**config.mk**
```make
export PLATFORM = asap7
export DESIGN_NAME = alu_bcd_display
export DESIGN_NICKNAME = d
export VERILOG_FILES = /design/src/rtl/alu_disp_pkg.sv /design/src/rtl/alu_bcd_display_seg7_decode.sv /design/src/rtl/alu_bcd_display.sv
export SDC_FILE = /design/constraint.sdc
export NUM_CORES = 1
export LEC_CHECK = 0
export BUFFER_PORTS_ARGS = -buffer_cell BUFx2_ASAP7_75t_R
export CORE_UTILIZATION = 45
export CORNER = WC
export CTS_CLUSTER_SIZE = 8
export DETAILED_ROUTE_END_ITERATION = 10
export PLACE_DENSITY_LB_ADDON = 0.1
export SLEW_MARGIN = 20
export SYNTH_ARGS = -nofsm -noshare
export SYNTH_HDL_FRONTEND = slang
export SYNTH_SLANG_ARGS = --single-unit
```
**constraint.sdc**
```tcl
# times in ps, capacitances in fF
create_clock -name clk -period 370 [get_ports clk]
set_input_delay 55.5 -clock clk [delete_from_list [all_inputs] [get_ports clk]]
set_output_delay 55.5 -clock clk [all_outputs]
set_load 3 [all_outputs]
```
**src/rtl/alu_disp_pkg.sv**
```systemverilog
// Shared glyph constants, digit-index type and BCD-to-segment helper for the
// ALU seven-segment display back-end. All glyphs are active-low {g,f,e,d,c,b,a}.
package alu_disp_pkg;

    localparam logic [6:0] SEG_0     = 7'b1000000;
    localparam logic [6:0] SEG_1     = 7'b1111001;
    localparam logic [6:0] SEG_2     = 7'b0100100;
    localparam logic [6:0] SEG_3     = 7'b0110000;
    localparam logic [6:0] SEG_4     = 7'b0011001;
    localparam logic [6:0] SEG_5     = 7'b0010010;
    localparam logic [6:0] SEG_6     = 7'b0000010;
    localparam logic [6:0] SEG_7     = 7'b1111000;
    localparam logic [6:0] SEG_8     = 7'b0000000;
    localparam logic [6:0] SEG_9     = 7'b0010000;
    localparam logic [6:0] SEG_E     = 7'b0000110;
    localparam logic [6:0] SEG_R     = 7'b0101111;
    localparam logic [6:0] SEG_C     = 7'b1000110;
    localparam logic [6:0] SEG_DASH  = 7'b0111111;
    localparam logic [6:0] SEG_BLANK = 7'b1111111;

    typedef enum logic [1:0] {
        DIG0 = 2'd0,
        DIG1 = 2'd1,
        DIG2 = 2'd2,
        DIG3 = 2'd3
    } digit_t;

    // Non-decimal nibbles map to a dash so a corrupt result is visible.
    function automatic logic [6:0] bcd_to_seg(input logic [3:0] nib);
        logic [6:0] glyph;
        case (nib)
            4'd0:    glyph = SEG_0;
            4'd1:    glyph = SEG_1;
            4'd2:    glyph = SEG_2;
            4'd3:    glyph = SEG_3;
            4'd4:    glyph = SEG_4;
            4'd5:    glyph = SEG_5;
            4'd6:    glyph = SEG_6;
            4'd7:    glyph = SEG_7;
            4'd8:    glyph = SEG_8;
            4'd9:    glyph = SEG_9;
            default: glyph = SEG_DASH;
        endcase
        return glyph;
    endfunction

endpackage

```
**src/rtl/alu_bcd_display_seg7_decode.sv**
```systemverilog
// Combinational nibble-to-segment decoder; values above 9 render as a dash.
module seg7_decode
    import alu_disp_pkg::*;
(
    input  logic [3:0] nib,
    output logic [6:0] seg
);

    assign seg = bcd_to_seg(nib);

endmodule

```
**src/rtl/alu_bcd_display.sv**
```systemverilog
// Snapshots the ALU BCD result and flags on load, then scans four
// common-anode digits: carry 'C', three BCD digits with blanking, or "Err".
module alu_bcd_display
    import alu_disp_pkg::*;
#(
    parameter int CLK_DIV = 50000,
    parameter int CNT_W   = 20
) (
    input  logic        clk,
    input  logic        rst_n,
    input  logic        load,
    input  logic [11:0] bcd,
    input  logic        error,
    input  logic        carry_out,
    input  logic        overflow,
    input  logic        display_en,
    output logic [3:0]  an,
    output logic [6:0]  seg,
    output logic        dp,
    output logic        frame_done,
    output logic        bad_bcd
);

    logic [CNT_W-1:0] cnt_reg, cnt_next;
    logic             wrap;
    digit_t           state_reg, state_next;

    logic [11:0]      snap_bcd_reg;
    logic             snap_err_reg, snap_carry_reg, snap_ovf_reg;
    logic             bad_reg;
    logic [2:0]       in_nib_bad;

    logic [3:0]       nib;
    logic [6:0]       dec_seg;
    logic             hund_zero, tens_zero;

    logic [3:0]       an_reg, an_next;
    logic [6:0]       seg_reg, seg_next;
    logic             dp_reg, dp_next;
    logic             fd_reg, fd_next;

    // Refresh counter: each digit stays lit for CLK_DIV cycles.
    assign wrap     = (cnt_reg == CNT_W'(CLK_DIV - 1));
    assign cnt_next = wrap ? '0 : cnt_reg + CNT_W'(1);

    always_comb begin
        state_next = state_reg;
        if (wrap) begin
            case (state_reg)
                DIG0:    state_next = DIG1;
                DIG1:    state_next = DIG2;
                DIG2:    state_next = DIG3;
                DIG3:    state_next = DIG0;
                default: state_next = DIG0;
            endcase
        end
    end

    assign fd_next = wrap && (state_reg == DIG3);

    generate
        for (genvar gi = 0; gi < 3; gi++) begin : g_nib_chk
            assign in_nib_bad[gi] = (bcd[4*gi +: 4] > 4'd9);
        end
    endgenerate

    always_ff @(posedge clk) begin
        if (!rst_n) begin
            cnt_reg        <= '0;
            state_reg      <= DIG0;
            snap_bcd_reg   <= '0;
            snap_err_reg   <= 1'b0;
            snap_carry_reg <= 1'b0;
            snap_ovf_reg   <= 1'b0;
            bad_reg        <= 1'b0;
        end else begin
            cnt_reg   <= cnt_next;
            state_reg <= state_next;
            if (load) begin
                snap_bcd_reg   <= bcd;
                snap_err_reg   <= error;
                snap_carry_reg <= carry_out;
                snap_ovf_reg   <= overflow;
                bad_reg        <= |in_nib_bad;
            end
        end
    end

    // Single decoder shared across digits; the current digit picks its nibble.
    always_comb begin
        nib = snap_bcd_reg[3:0];
        case (state_reg)
            DIG0:    nib = snap_bcd_reg[3:0];
            DIG1:    nib = snap_bcd_reg[7:4];
            DIG2:    nib = snap_bcd_reg[11:8];
            default: nib = snap_bcd_reg[3:0];
        endcase
    end

    seg7_decode u_decode (
        .nib (nib),
        .seg (dec_seg)
    );

    assign hund_zero = (snap_bcd_reg[11:8] == 4'd0);
    assign tens_zero = (snap_bcd_reg[7:4] == 4'd0);

    always_comb begin
        seg_next = SEG_BLANK;
        if (snap_err_reg) begin
            case (state_reg)
                DIG3:    seg_next = SEG_BLANK;
                DIG2:    seg_next = SEG_E;
                default: seg_next = SEG_R;
            endcase
        end else begin
            case (state_reg)
                DIG0:    seg_next = dec_seg;
                DIG1:    seg_next = (hund_zero && tens_zero) ? SEG_BLANK : dec_seg;
                DIG2:    seg_next = hund_zero ? SEG_BLANK : dec_seg;
                default: seg_next = snap_carry_reg ? SEG_C : SEG_BLANK;
            endcase
        end
    end

    assign dp_next = !((state_reg == DIG0) && !snap_err_reg && snap_ovf_reg);

    generate
        for (genvar gi = 0; gi < 4; gi++) begin : g_anode
            assign an_next[gi] = !(display_en && (state_reg == digit_t'(2'(gi))));
        end
    endgenerate

    always_ff @(posedge clk) begin
        if (!rst_n) begin
            an_reg  <= 4'b1111;
            seg_reg <= SEG_BLANK;
            dp_reg  <= 1'b1;
            fd_reg  <= 1'b0;
        end else begin
            an_reg  <= an_next;
            seg_reg <= seg_next;
            dp_reg  <= dp_next;
            fd_reg  <= fd_next;
        end
    end

    assign an         = an_reg;
    assign seg        = seg_reg;
    assign dp         = dp_reg;
    assign frame_done = fd_reg;
    assign bad_bcd    = bad_reg;

endmodule

```
## Yosys cells after proc, flatten, opt, wreduce, memory -nomap -nowiden

Memory sizes are Yosys's and may differ from the RTL's.
Cells that the tools add are included.
Widths: inputs -> output; s select.

- Flip-flop bits (word level): 51
- ROM bits: 112
- Bits of input ports: 19
- Word-level logic and storage cells: 48
- Memories kept: 1

Memory list:

| name | words | width | rd ports | clocked after memory_dff | write ports | RTL line | text |
|---|---|---|---|---|---|---|---|
| (no name shown) | 16 | 7 | 1 | 0 | 0 | alu_disp_pkg.sv:31 | `case (nib)` |

- $add $sub $neg: 1
- $lt $le $gt $ge: 3
- Equality and inequality tests: 4
- Mux-type cells: 8
- Bitwise operators: 1
- Reductions and logical operators: 19

Operator list:

| cell | count |
|---|---|
| $mux 7 | 3 |
| $pmux 7 s3 | 1 |
| $add 20x1->20 const B | 1 |
| $eq 20x16->1 const B | 1 |
| $pmux 7 s2 | 1 |
| $gt 4x4->1 const B | 3 |
| $logic_and 1x1->1 | 8 |
| $logic_not 4->1 | 2 |
| $pmux 2 s4 | 1 |
| $pmux 4 s2 | 1 |
| $logic_not 1->1 | 6 |
| $mux 6 | 1 |
| $eq 2x2->1 const B | 2 |
| $reduce_or 3->1 | 1 |
| $eq 2x1->1 const B | 1 |
| $logic_not 2->1 | 1 |
| $reduce_or 2->1 | 1 |
| $not 1->1 | 1 |

## Longest topological paths before layout

Gate-level depths: netlist of the first run.
An unclocked memory read counts as a cell.

- Depth after elaboration: 6
- Gate-level depth with buffers: 7
- Depth with buffers taken out: 5

## Modules after synthesis

Synthesis of the first run repeated with hierarchy kept, for this count alone.

- Cells, all modules: 321
- Area total of the unflattened synthesis: 39.570 µm²

By module, submodules not included:

| module | times used | cells an instance | area an instance (µm²) | seq. area each (µm²) |
|---|---|---|---|---|
| alu_bcd_display | 1 | 294 | 37.121 | 14.872 |
| seg7_decode | 1 | 27 | 2.449 | 0.000 |

## Worst setup path after synthesis of the first run

Ideal clock, no wire load.

- Kind: flip-flop to flip-flop
- Start: register cnt_reg[0]
- End: register cnt_reg[18]
- Library setup time: 28.1 ps
- Data arrival time: 384.2 ps
- Required time: 341.9 ps
- Setup slack: -42.3 ps
- Stages on the path, launching flop included: 7
- Buffers on the path: 1
- Clock period less this slack: 412.3 ps
- Cell sequence: DFFHQNx1 > OR4x1 > BUFx3 > OR2x2 > OR3x1 > XOR2x2 > AND2x2

- Cells in the longest elaborated chain, start to end: 2
- Elaborated cells on any way between the ends: 3

RTL lines:

| what | RTL line | text |
|---|---|---|
| start, declared | alu_bcd_display.sv:24 | `logic [CNT_W-1:0] cnt_reg, cnt_next;` |
| start signal, assigned | alu_bcd_display.sv:77 | `cnt_reg <= cnt_next;` |
| parallel branches: the longest is 2 deep, another holds $add 20x1->20 | n/a |  |

Several ways; the timed one is not identified.
A chain may end at the register's enable or synchronous reset.

## Worst setup path in the final report of the first run

- Start: register cnt_reg[3]
- End: register cnt_reg[18]

The elaborated chain is that of the path after synthesis.

==> results of run 1 <==
## per-stage QoR
| step | setup slack [ps] | cell area, um^2 | utilization | cells |
|---|---|---|---|---|
| 6_report | -19.1 | 44.8 | 0.583 | 420 |
| 3_3_place_gp | -12.7 | 42.1 | 0.547 | 393 |
| 3_5_place_dp | -13.9 | 42.1 | 0.547 | 393 |
| 5_1_grt | -32.1 | 44.8 | 0.583 | 420 |
| 4_1_cts | -21.1 | 43.7 | 0.567 | 406 |
| 2_1_floorplan | -40.5 | 36.6 | - | 282 |
## cells by family after synthesis
kind of cell	share of synthesized area
and+or+nand+nor	0.289
buffers and inverters	0.0955
DFF	0.409
AOI/OAI and AO/OA	0.171
xor gates and xnor gates	0.0309
adders and majority gates	0.00361
## cells in the final DEF (no fill, tap or decap), types with 2 or more instances in the layout
| cell | count |
|---|---|
| AND4x1 | 5 |
| INVx1 | 27 |
| AO211x2 | 3 |
| AND3x1 | 18 |
| INVx2 | 2 |
| BUFx6f | 4 |
| AO221x1 | 3 |
| BUFx2 | 86 |
| DFFHQNx1 | 51 |
| XNOR2x2 | 4 |
| NOR2x1 | 6 |
| OA21x2 | 6 |
| XOR2x2 | 3 |
| AO21x1 | 6 |
| OR4x1 | 6 |
| AOI211x1 | 2 |
| OR3x1 | 13 |
| OAI21x1 | 4 |
| OA211x2 | 22 |
| AND5x1 | 3 |
| NOR2x2 | 3 |
| BUFx3 | 9 |
| OR2x2 | 11 |
| NAND2x1 | 38 |
| AND2x2 | 9 |
## how the worst max path moves through the flow
stage                 startpoint           to  slack (ps)  cells after the start
floorplan             cnt_reg[0]  cnt_reg[18]         -40                      6
global placement    state_reg[0]       seg[3]         -13                      6
detailed placement    cnt_reg[7]  cnt_reg[13]         -14                      5
CTS                   cnt_reg[0]  cnt_reg[18]         -21                      5
global route          cnt_reg[3]  cnt_reg[18]         -32                      5
finish                cnt_reg[3]  cnt_reg[18]         -19                      5
## final cells by class
| class | count | share of cell area |
|---|---|---|
| inverters | 30 | 0.0309 |
| flip-flops and latches | 51 | 0.332 |
| multi-input cells | 174 | 0.411 |
| well taps | 64 | 0.0416 |
| clock buffers | 8 | 0.0241 |
| repair buffers | 93 | 0.161 |
## routing by layer
| metal | vias up | GRT usage | wire (um) |
|---|---|---|---|
| M1 | 1091 | - | - |
| M2 | 1304 | 0.147 | 275 |
| M3 | 98 | 0.111 | 265 |
| M4 | 14 | 0.0244 | 41 |
| M5 | 0 | 0.0171 | 15 |
| M6 | 0 | 0 | 0 |
| M7 | - | 0 | 0 |
## what timing repair did
item / in CTS / in global routing
hold buffers: 0 / 10
setup buffers: 4 / 4
pin swaps: 9 / 6
setup endpoints to repair: 25 / 21
resized for setup: 5 / 7
gates cloned: 1 / 0
hold endpoints to repair: 0 / 10
## critical path, delay by kind of cell (launching register included)
kind,cells,cell delay (ps)
xor gates and xnor gates,1,55
and+or+nand+nor,4,216
DFF,1,95
## cells in the mapped netlist, drive strengths merged
cell type | count | area share
AND2 | 9 | 0.022
NOR3 | 1 | 0.0044
OA222 | 1 | 0.0048
OR4 | 6 | 0.017
AO221 | 3 | 0.012
MAJ | 1 | 0.0036
INV | 30 | 0.036
AND4 | 5 | 0.014
OAI21 | 4 | 0.013
DFFHQN | 51 | 0.41
XOR2 | 3 | 0.013
NOR2 | 8 | 0.019
AND3 | 20 | 0.049
OA211 | 22 | 0.071
OR2 | 12 | 0.029
OR5 | 1 | 0.0032
AO21 | 6 | 0.014
XNOR2 | 4 | 0.018
AOI211 | 2 | 0.0096
AO211 | 3 | 0.019
OA21 | 6 | 0.017
NAND2 | 38 | 0.092
OR3 | 13 | 0.031
BUF | 28 | 0.059
AND5 | 3 | 0.0096
OA22 | 1 | 0.0040
OA221 | 1 | 0.0064
## power breakdown
part	internal [uW]	leakage, uW	total, uW	switching, uW
clock network	43.1	0.0198	82.7	39.6
registers	134	0.144	138	3.74
logic	20.6	0.402	37.6	16.5
total	197	0.565	258	59.9
==> results by group, run 1 <==
Route
  • Drt first pass iters: 4
  • Post-Route WL: roughly 600 um
  • DR iter-0 viols: 60
  • Drc violations: 0
  • Via count: 2,507
  • Antenna Nets Post-Route: 0
  • Via/cell ratio: slightly below 6
  • Routed WL per cell: 1.42 um

Die
  • Starting Density: 0.472
  • Die height: approximately 11 um
  • Num ports: 33
  • Core outline area: 77.0 um^2
  • Die width: ~11 um
  • Die Area: around 120 um^2
  • Num rows: 32

Hold path
  • Hold Startpoint: bcd[11]
  • Hold EP: snap_bcd_reg[11]
  • Hold crit path type: in -> reg
  • Hold Path Stages: 2

Critical path
  • Critical path endpoint category: register
  • CP cell instances: OR4x1 -> OR2x6 -> OR3x1 -> XOR2x2 -> AND2x2
  • Worst Path Max Fanout: 4
  • Worst Reg-to-Reg Cells: 5
  • Capturing point of the worst reg2reg path: cnt_reg[18]
  • Slowest CP cell: DFFHQNx1
  • Slowest stage delay, CP: between 90 and 100 ps
  • CP startpoint kind: register
  • WP data arrival: 453 ps
  • CP Class: reg -> reg
  • Launch instance of the worst register-to-register path: cnt_reg[3]
  • R2R setup slack: -19 ps
  • Crit path required time: 434 ps

Timing
  • Peak Freq: 2570 MHz
  • Fin crit period: 389 ps
  • Slew Limit Fails: 0
  • Worst setup margin: -19.1 ps
  • Slew @ Worst Pin: 111 ps
  • Hold slack: 7.89 ps
  • RSZ-0062 raised after global routing: yes
  • Final setup TNS: -142 ps
  • Skew final: 10.4 ps
  • Hold Vio Cnt, Final: 0
  • Setup violators final: 15
  • Fin crit share: 1.05
  • Slew headroom: 0.652

Cells and area
  • Antenna cells: 0
  • Max reg flops: 20
  • Fillers: 439
  • Multi-input logic area: ~18 um^2
  • Share of layout cells above drive strength 1: 0.483
  • Storage element area: 14.9 um^2
  • Synthesis-to-layout area growth: 23.5%
  • Nets: approximately 370

CTS
  • CTS H-tree lvls: 2
  • CTS tree: done
  • Clk root buf: BUFx2
  • Clk Latency, worst-skew pair: between 80 and 90 ps
  • CTS Buf Count: 5
  • Worst-path clk slew: between 70 and 80 ps
  • # clock sinks: 51
  • Clock tree buffer depth: 2

Outcome
  • Outcome: finished with violations
  • Failing checks: setup timing

Power
  • PwrDens: 5750 nW/um^2
  • PnR Total Power: 258 uW
  • Peak VDD IR: 1.75 mV
  • Static Leak: 0.565 uW

Run
  • Max cap viols: 0

Global routing
  • Total track usage: 0.0611
  • Largest net degree at the start of global routing: 27
  • First-pass GRT wire length: 977 um
  • Vias in the first global route: 2,302
  • Gr ovfl total: 0

Yosys
  • Synth Register Bits: 51
  • Synth Warn #: 1
  • Post-Syn Instances: 282
  • Synthesized cell area: 36.3 um^2
  • Avg Cell Area, Syn: 0.129 um^2
  • Net Count, Synth: between 300 and 400
  • Seq/Total Area, Yosys: 0.409
  • Synth cell types: 30

Placement
  • Port Buffers: 32
  • Detailed Place HPWL: 448 um
  • Routability cong.: 0.538
(Power assumes the default switching activity.)
==> run 2: changes to the inputs <==
- ABC_AREA: unset -> 1
- CELL_PAD_IN_SITES_DETAIL_PLACEMENT: unset -> 0
- CELL_PAD_IN_SITES_GLOBAL_PLACEMENT: unset -> 1
- CORE_UTILIZATION: 45 -> 42
==> run 2 against run 1 <==
The flow still finishes with violations (setup timing). Core utilization shrank 4.4 points. Non-clock buffer count rose by 8. First-iteration DRC count is 62% lower. Maximum frequency fell by 4.6%. Setup slack got worse by 19 ps. Combinational power increased by 9.0%. Critical path depth rose by 6. Critical path type unchanged. Largest cell class unchanged. Largest power group unchanged.
==> results by group, run 2 <==
Timing
  • Fin crit period: 408 ps (+18.7 ps)
  • Final setup TNS: -230 ps (-88.1 ps)
  • Slew Limit Fails: 0 (unchanged)
  • Worst setup margin: -37.8 ps (-18.7 ps)
  • Hold Vio Cnt, Final: 0 (unchanged)
  • Slew @ Worst Pin: 113 ps (+1.58 ps)
  • Slew headroom: 0.647 (-0.00493)
  • Skew final: 9.17 ps (-1.23 ps)
  • Fin crit share: 1.10 (+0.0506)
  • Setup violators final: 11 (-4)
  • Peak Freq: 2450 MHz (-4.6%)
  • RSZ-0062 raised after global routing: yes

Critical path
  • Slowest stage delay, CP: 94 ps (about the same)
  • Critical path endpoint category: register
  • Slowest CP cell: DFFHQNx1
  • WP data arrival: 472 ps (+19 ps)
  • Crit path top cell by count: NOR2x2
  • Buf/Inv on CP: 3 (+3)
  • Worst Reg-to-Reg Cells: 11 (+6)
  • CP Class: reg -> reg
  • Launch instance of the worst register-to-register path: state_reg[1]
  • CP cell instances: BUFx6f -> INVx5 -> NOR2x2 -> NOR2x2 -> NAND2x2 -> NAND3x2 -> NOR2x2 -> OAI21x1 -> BUFx3 -> OAI21x1 -> NAND2x1
  • Capturing point of the worst reg2reg path: seg[4]
  • Crit path required time: 434 ps (about the same)
  • R2R setup slack: -38 ps (-19 ps)
  • Critical path origin: state_reg[1]
  • CP top delay family: simple AND/OR/NAND/NOR gates
  • CP startpoint kind: register
  • Worst Path Max Fanout: 5 (+1)

Die
  • Num ports: 33 (unchanged)
  • Num rows: 35 (+9.4%)
  • Die width: 11.6 um (+5.2%)
  • Die Area: 134 um^2 (+11%)
  • Starting Density: 0.427 (-0.0448)
  • Die height: 11.6 um (+5.2%)
  • Core outline area: 89.8 um^2 (+17%)

Yosys
  • Synthesized cell area: 38.3 um^2 (+5.6%)
  • Synth Register Bits: 51 (unchanged)
  • Synth Warn #: 1 (unchanged)
  • Synth top area share: 0.388 (-0.0216)
  • Synth cell count leaders: INVx1, DFFHQNx1, NAND2x1, AND3x1, NOR2x1
  • Ys async rst share: 0 (unchanged)
  • Avg Cell Area, Syn: 0.125 um^2 (-3.0%)
  • Net Count, Synth: 326 (+8.3%)
  • Post-synthesis cell type with the largest combined area: DFFHQNx1
  • Ranking of synthesized cells by area: DFFHQNx1, NAND2x1, INVx1
  • Synth cell types: 29 (-3.3%)
  • Count leader, synth: INVx1
  • Dominant synthesized flop cell: DFFHQNx1
  • Seq/Total Area, Yosys: 0.388 (-0.0216)
  • Post-Syn Instances: 307 (+8.9%)

CTS
  • Clk Latency, worst-skew pair: 87 ps (about the same)
  • CTS Buf Count: 5 (unchanged)
  • Worst-path clk slew: 68 ps (-3 ps)
  • CTS H-tree lvls: 2 (unchanged)
  • Clock tree buffer depth: 2 (unchanged)
  • # clock sinks: 51 (unchanged)
  • CTS tree: done
  • Clk root buf: BUFx2

Hold path
  • Hold Path Stages: 2 (unchanged)
  • Hold crit path type: in -> reg
  • Hold Startpoint: bcd[8]
  • Hold EP: snap_bcd_reg[8]

Global routing
  • First-pass GRT wire length: 1.07 mm (+9.6%)
  • Largest net degree at the start of global routing: 15 (-44%)
  • Gr ovfl total: 0 (unchanged)
  • Total track usage: 0.0605 (-0.000556)
  • Vias in the first global route: 2,461 (+6.9%)

Outcome
  • Failing checks: setup timing
  • Outcome: finished with violations

Route
  • Via count: 2,643 (+5.4%)
  • Via/cell ratio: 5.65 (-5.4%)
  • Drt first pass iters: 3 (-1)
  • Post-Route WL: 640 um (+7.2%)
  • Drc violations: 0 (unchanged)
  • Routed WL per cell: 1.37 um (-3.8%)
  • DR iter-0 viols: 23 (-62%)
  • Antenna Nets Post-Route: 0 (unchanged)

Cells and area
  • Most frequent cells in the layout: BUFx2, INVx1, DFFHQNx1, NAND2x1
  • Share of layout cells above drive strength 1: 0.435 (-0.0485)
  • Commonest non-fill, non-tap cell in the layout: BUFx2
  • Antenna cells: 0 (unchanged)
  • Synthesis-to-layout area growth: 26.1%
  • Nets: 417 (+11%)
  • Max reg flops: 20 (unchanged)

Placement
  • Detailed Place HPWL: 506 um (+13%)
  • Port Buffers: 32 (unchanged)
  • Routability cong.: 0.522 (-2.9%)

Run
  • Max cap viols: 0 (unchanged)

Power
  • Static Leak: 0.607 uW (+7.5%)
  • PwrDens: 4970 nW/um^2 (-14%)
  • PnR Total Power: 240 uW (-6.9%)
  • Peak VDD IR: 1.45 mV (-17%)
-- run 2: cell type report --
type	instances	area, um^2
well taps	70	2.04
fillers	505	41.5
clock buffers	7	0.685
inverters	59	2.78
flip-flops and latches	51	14.9
multi-input cells	180	20.0
repair buffers	101	7.99
-- run 2: power by group --
part | total [uW] | leakage [uW] | internal, uW | switching (uW)
sequential | 136 | 0.144 | 134 | 2.43
combinational | 41.0 | 0.453 | 19.8 | 20.7
clock | 63.0 | 0.0108 | 23.7 | 39.3
-- run 2: worst reg2reg max path: stages (launching register included) --
cell and delay (ps):
DFFHQNx1 94, BUFx6f 38, INVx5 14, NOR2x2 20, NOR2x2 35, NAND2x2 24, NAND3x2 33, NOR2x2 25
OAI21x1 33, BUFx3 39, OAI21x1 15, NAND2x1 17
-- run 2: worst max-delay path by stage --
stage	endpoint	slack, ps	cells after the start
final	seg[4]	-38	11
after global routing	seg[4]	-57	11
after CTS	seg[2]	-43	10
after detailed placement	seg[2]	-45	9
after global placement	seg[2]	-42	9
after floorplan	seg[2]	-38	10
-- run 2: logic make-up (layout without fill, tap and decap cells) --
group	count (synthesis)	after routing	synth area share
DFF	51	51	0.388
buffers and inverters	76	167	0.111
AOI/OAI and AO/OA	58	58	0.166
and+or+nand+nor	118	118	0.318
xor gates and xnor gates	4	4	0.0167
-- run 2: stage by stage --
stage                     area [um^2]  instances  setup WS, ps  utilization  hold WS, ps
after floorplan                  38.6        307         -38.3            -         72.7
after global placement           45.1        439         -41.8        0.502         88.8
after global routing             48.4        468         -56.5        0.538         1.31
after detailed placement         45.1        439         -45.2        0.502         88.5
final                            48.4        468         -37.8        0.538         8.27
after CTS                        47.2        460         -42.7        0.525         1.18
-- run 2: what timing repair did --
item | 4_1_cts | 5_1_grt
setup endpoints to repair | 27 | 28
endpoints found under the hold margin | 9 | 2
setup buffers | 6 | 6
hold buffers | 8 | 2
cloned | 0 | 0
resized for setup | 6 | 14
pin swaps | 12 | 17
-- run 2: per-layer routing --
| metal | track usage | routed length, um | vias to the layer above |
|---|---|---|---|
| M7 | 0 | 0 | - |
| M2 | 0.147 | 298 | 1386 |
| M1 | - | - | 1154 |
| M6 | 0 | 0 | 0 |
| M5 | 0.0175 | 17 | 0 |
| M3 | 0.116 | 286 | 85 |
| M4 | 0.0155 | 37 | 18 |
==> run 3: changes to the inputs <==
- CORE_MARGIN: unset -> 1.2
- RECOVER_POWER: unset -> 100
==> run 3 against run 2 <==
The run still ends with setup timing unresolved. Core utilization is 2.4 points higher. Global-route usage is 0.15 points higher. Non-clock buffer count grew 8. Setup slack got worse by 6.3 ps. Largest cell class unchanged. Largest power group unchanged.
==> results by group, run 3 (synthesis gave the netlist of run 2 again) <==
Timing
  • Slew headroom: 0.724 (+0.0772)
  • RSZ-0062 raised after global routing: yes
  • Peak Freq: 2410 MHz (-1.5%)
  • Setup violators final: 8 (-3)
  • Hold Vio Cnt, Final: 0 (unchanged)
  • Slew @ Worst Pin: 88.3 ps (-24.7 ps)
  • Fin crit period: 414 ps (+6.33 ps)
  • Skew final: 12.1 ps (+2.89 ps)
  • Hold slack: 16.6 ps (+8.29 ps)
  • Worst setup margin: -44.1 ps (-6.33 ps)
  • Fin crit share: 1.12 (+0.0171)
  • Slew Limit Fails: 0 (unchanged)

Hold path
  • Hold crit path type: in -> reg
  • Hold Path Stages: 3 (+1)
  • Hold Startpoint: bcd[0]

Cells and area
  • Most frequent cells in the layout: BUFx2, INVx1, DFFHQNx1, NAND2x1
  • Antenna cells: 0 (unchanged)
  • Commonest non-fill, non-tap cell in the layout: BUFx2
  • Nets: 425 (+1.9%)
  • Share of layout cells above drive strength 1: 0.447 (+0.0125)
  • Synthesis-to-layout area growth: 27.9%
  • Max reg flops: 20 (unchanged)

Global routing
  • Largest net degree at the start of global routing: 18 (+3)
  • Gr ovfl total: 0 (unchanged)
  • Total track usage: 0.0620 (+0.00147)
  • First-pass GRT wire length: 1.14 mm (+6.6%)
  • Vias in the first global route: 2,523 (+2.5%)

Die
  • Num rows: 34 (-2.9%)
  • Die width: 12.0 um (+3.5%)
  • Num ports: 33 (unchanged)
  • Die height: 12.0 um (+3.5%)
  • Core outline area: 87.2 um^2 (-2.9%)
  • Starting Density: 0.439 (+0.0126)
  • Die Area: 143 um^2 (+7.0%)

Run
  • Max cap viols: 0 (unchanged)

Placement
  • Pre-CTS setup slack: -48.3 ps (-3.05 ps)
  • Detailed Place HPWL: 530 um (+4.7%)
  • Routability cong.: 0.547 (+4.7%)
  • Port Buffers: 32 (unchanged)

CTS
  • # clock sinks: 51 (unchanged)
  • Clock tree buffer depth: 2 (unchanged)
  • CTS tree: done
  • Clk Latency, worst-skew pair: 88 ps (+2 ps)
  • CTS H-tree lvls: 2 (unchanged)
  • Worst-path clk slew: 75 ps (+7 ps)
  • CTS Buf Count: 5 (unchanged)
  • Clk root buf: BUFx2

Critical path
  • Critical path endpoint category: register
  • CP startpoint kind: register
  • Slowest CP cell: DFFHQNx1
  • Worst Path Max Fanout: 5 (unchanged)
  • Crit path required time: 433 ps (about the same)
  • Worst Reg-to-Reg Cells: 10 (-1)
  • Crit path top cell by count: NOR2x2
  • CP cell instances: BUFx6f -> INVx5 -> NOR2x2 -> NOR2x2 -> NAND2x2 -> NAND3x2 -> NOR2x2 -> OAI21x1 -> NOR2x1 -> NAND2x2
  • Critical path origin: state_reg[1]
  • Capturing point of the worst reg2reg path: seg[2]
  • WP data arrival: 477 ps (+5 ps)
  • Setup crit end: seg[2]
  • CP Class: reg -> reg
  • Launch instance of the worst register-to-register path: state_reg[1]
  • Slowest stage delay, CP: 96 ps (about the same)
  • R2R setup slack: -44 ps (-6 ps)

Route
  • Routed WL per cell: 1.39 um (+1.8%)
  • DR iter-0 viols: 19 (-17%)
  • Drt first pass iters: 2 (-1)
  • Via count: 2,630 (-0.49%)
  • Drc violations: 0 (unchanged)
  • Antenna Nets Post-Route: 0 (unchanged)
  • Post-Route WL: 661 um (+3.3%)
  • Via/cell ratio: 5.54 (-2.0%)

Power
  • PnR Total Power: 244 uW (+1.5%)
  • Peak VDD IR: 2.23 mV (+54%)
  • PwrDens: 4970 nW/um^2 (about the same)
  • Static Leak: 0.619 uW (+1.9%)

Outcome
  • Outcome: finished with violations
  • Failing checks: setup timing
[run 3: critical path, delay by kind of cell, from the launching register on]
family | cells | cell delay (ps)
buffers and inverters | 2 | 51
flip-flops | 1 | 96
AND/OR/NAND/NOR | 7 | 207
AO/OA/AOI/OAI | 1 | 33
[run 3: worst min-delay path by stage]
stage | to | slack (ps)
after floorplan | snap_bcd_reg[0] | 73
final | snap_bcd_reg[0] | 17
after global placement | bad_bcd | 88
after CTS | snap_bcd_reg[7] | 1
after global routing | snap_bcd_reg[0] | 8
after detailed placement | bad_bcd | 88
[run 3: layout make-up]
type                            instances  area (um^2)
Tap cell                               68         1.98
Timing Repair Buffer                  109         8.68
Inverter                               59         2.78
Fill cell                             510         38.2
Sequential cell                        51         14.9
Multi-Input combinational cell        180         20.0
Clock inverter                          1       0.0729
Clock buffer                            7        0.685
[run 3: repair_timing]
item | 4_1_cts | 5_1_grt
endpoints found under the hold margin | 10 | 3
hold buffers | 10 | 3
gates resized for setup | 7 | 15
setup buffers | 8 | 3
setup endpoints to repair | 18 | 26
pin swaps | 13 | 16
[run 3: per-layer routing]
| layer | wire length (um) | global-route usage |
|---|---|---|
| M2 | 311 | 0.157 |
| M3 | 292 | 0.112 |
| M4 | 43 | 0.0209 |
| M5 | 13 | 0.0145 |
| M6 | 0 | 0 |
| M7 | 0 | 0 |
[run 3: power by group]
part	total (uW)	switching [uW]	internal, uW
logic	42.7	21.3	21.0
clock network	65.0	40.3	24.7
registers	136	2.38	134
total	244	64.0	179
[run 3: per-stage QoR]
step                TNS, ps  cell area (um^2)  instances  utilization
floorplan              -254              38.6        307            -
global placement       -275              45.3        443        0.520
detailed placement     -312              45.3        443        0.520
CTS                    -300              48.0        469        0.550
global route           -539              49.0        475        0.562
finish                 -261              49.0        475        0.562
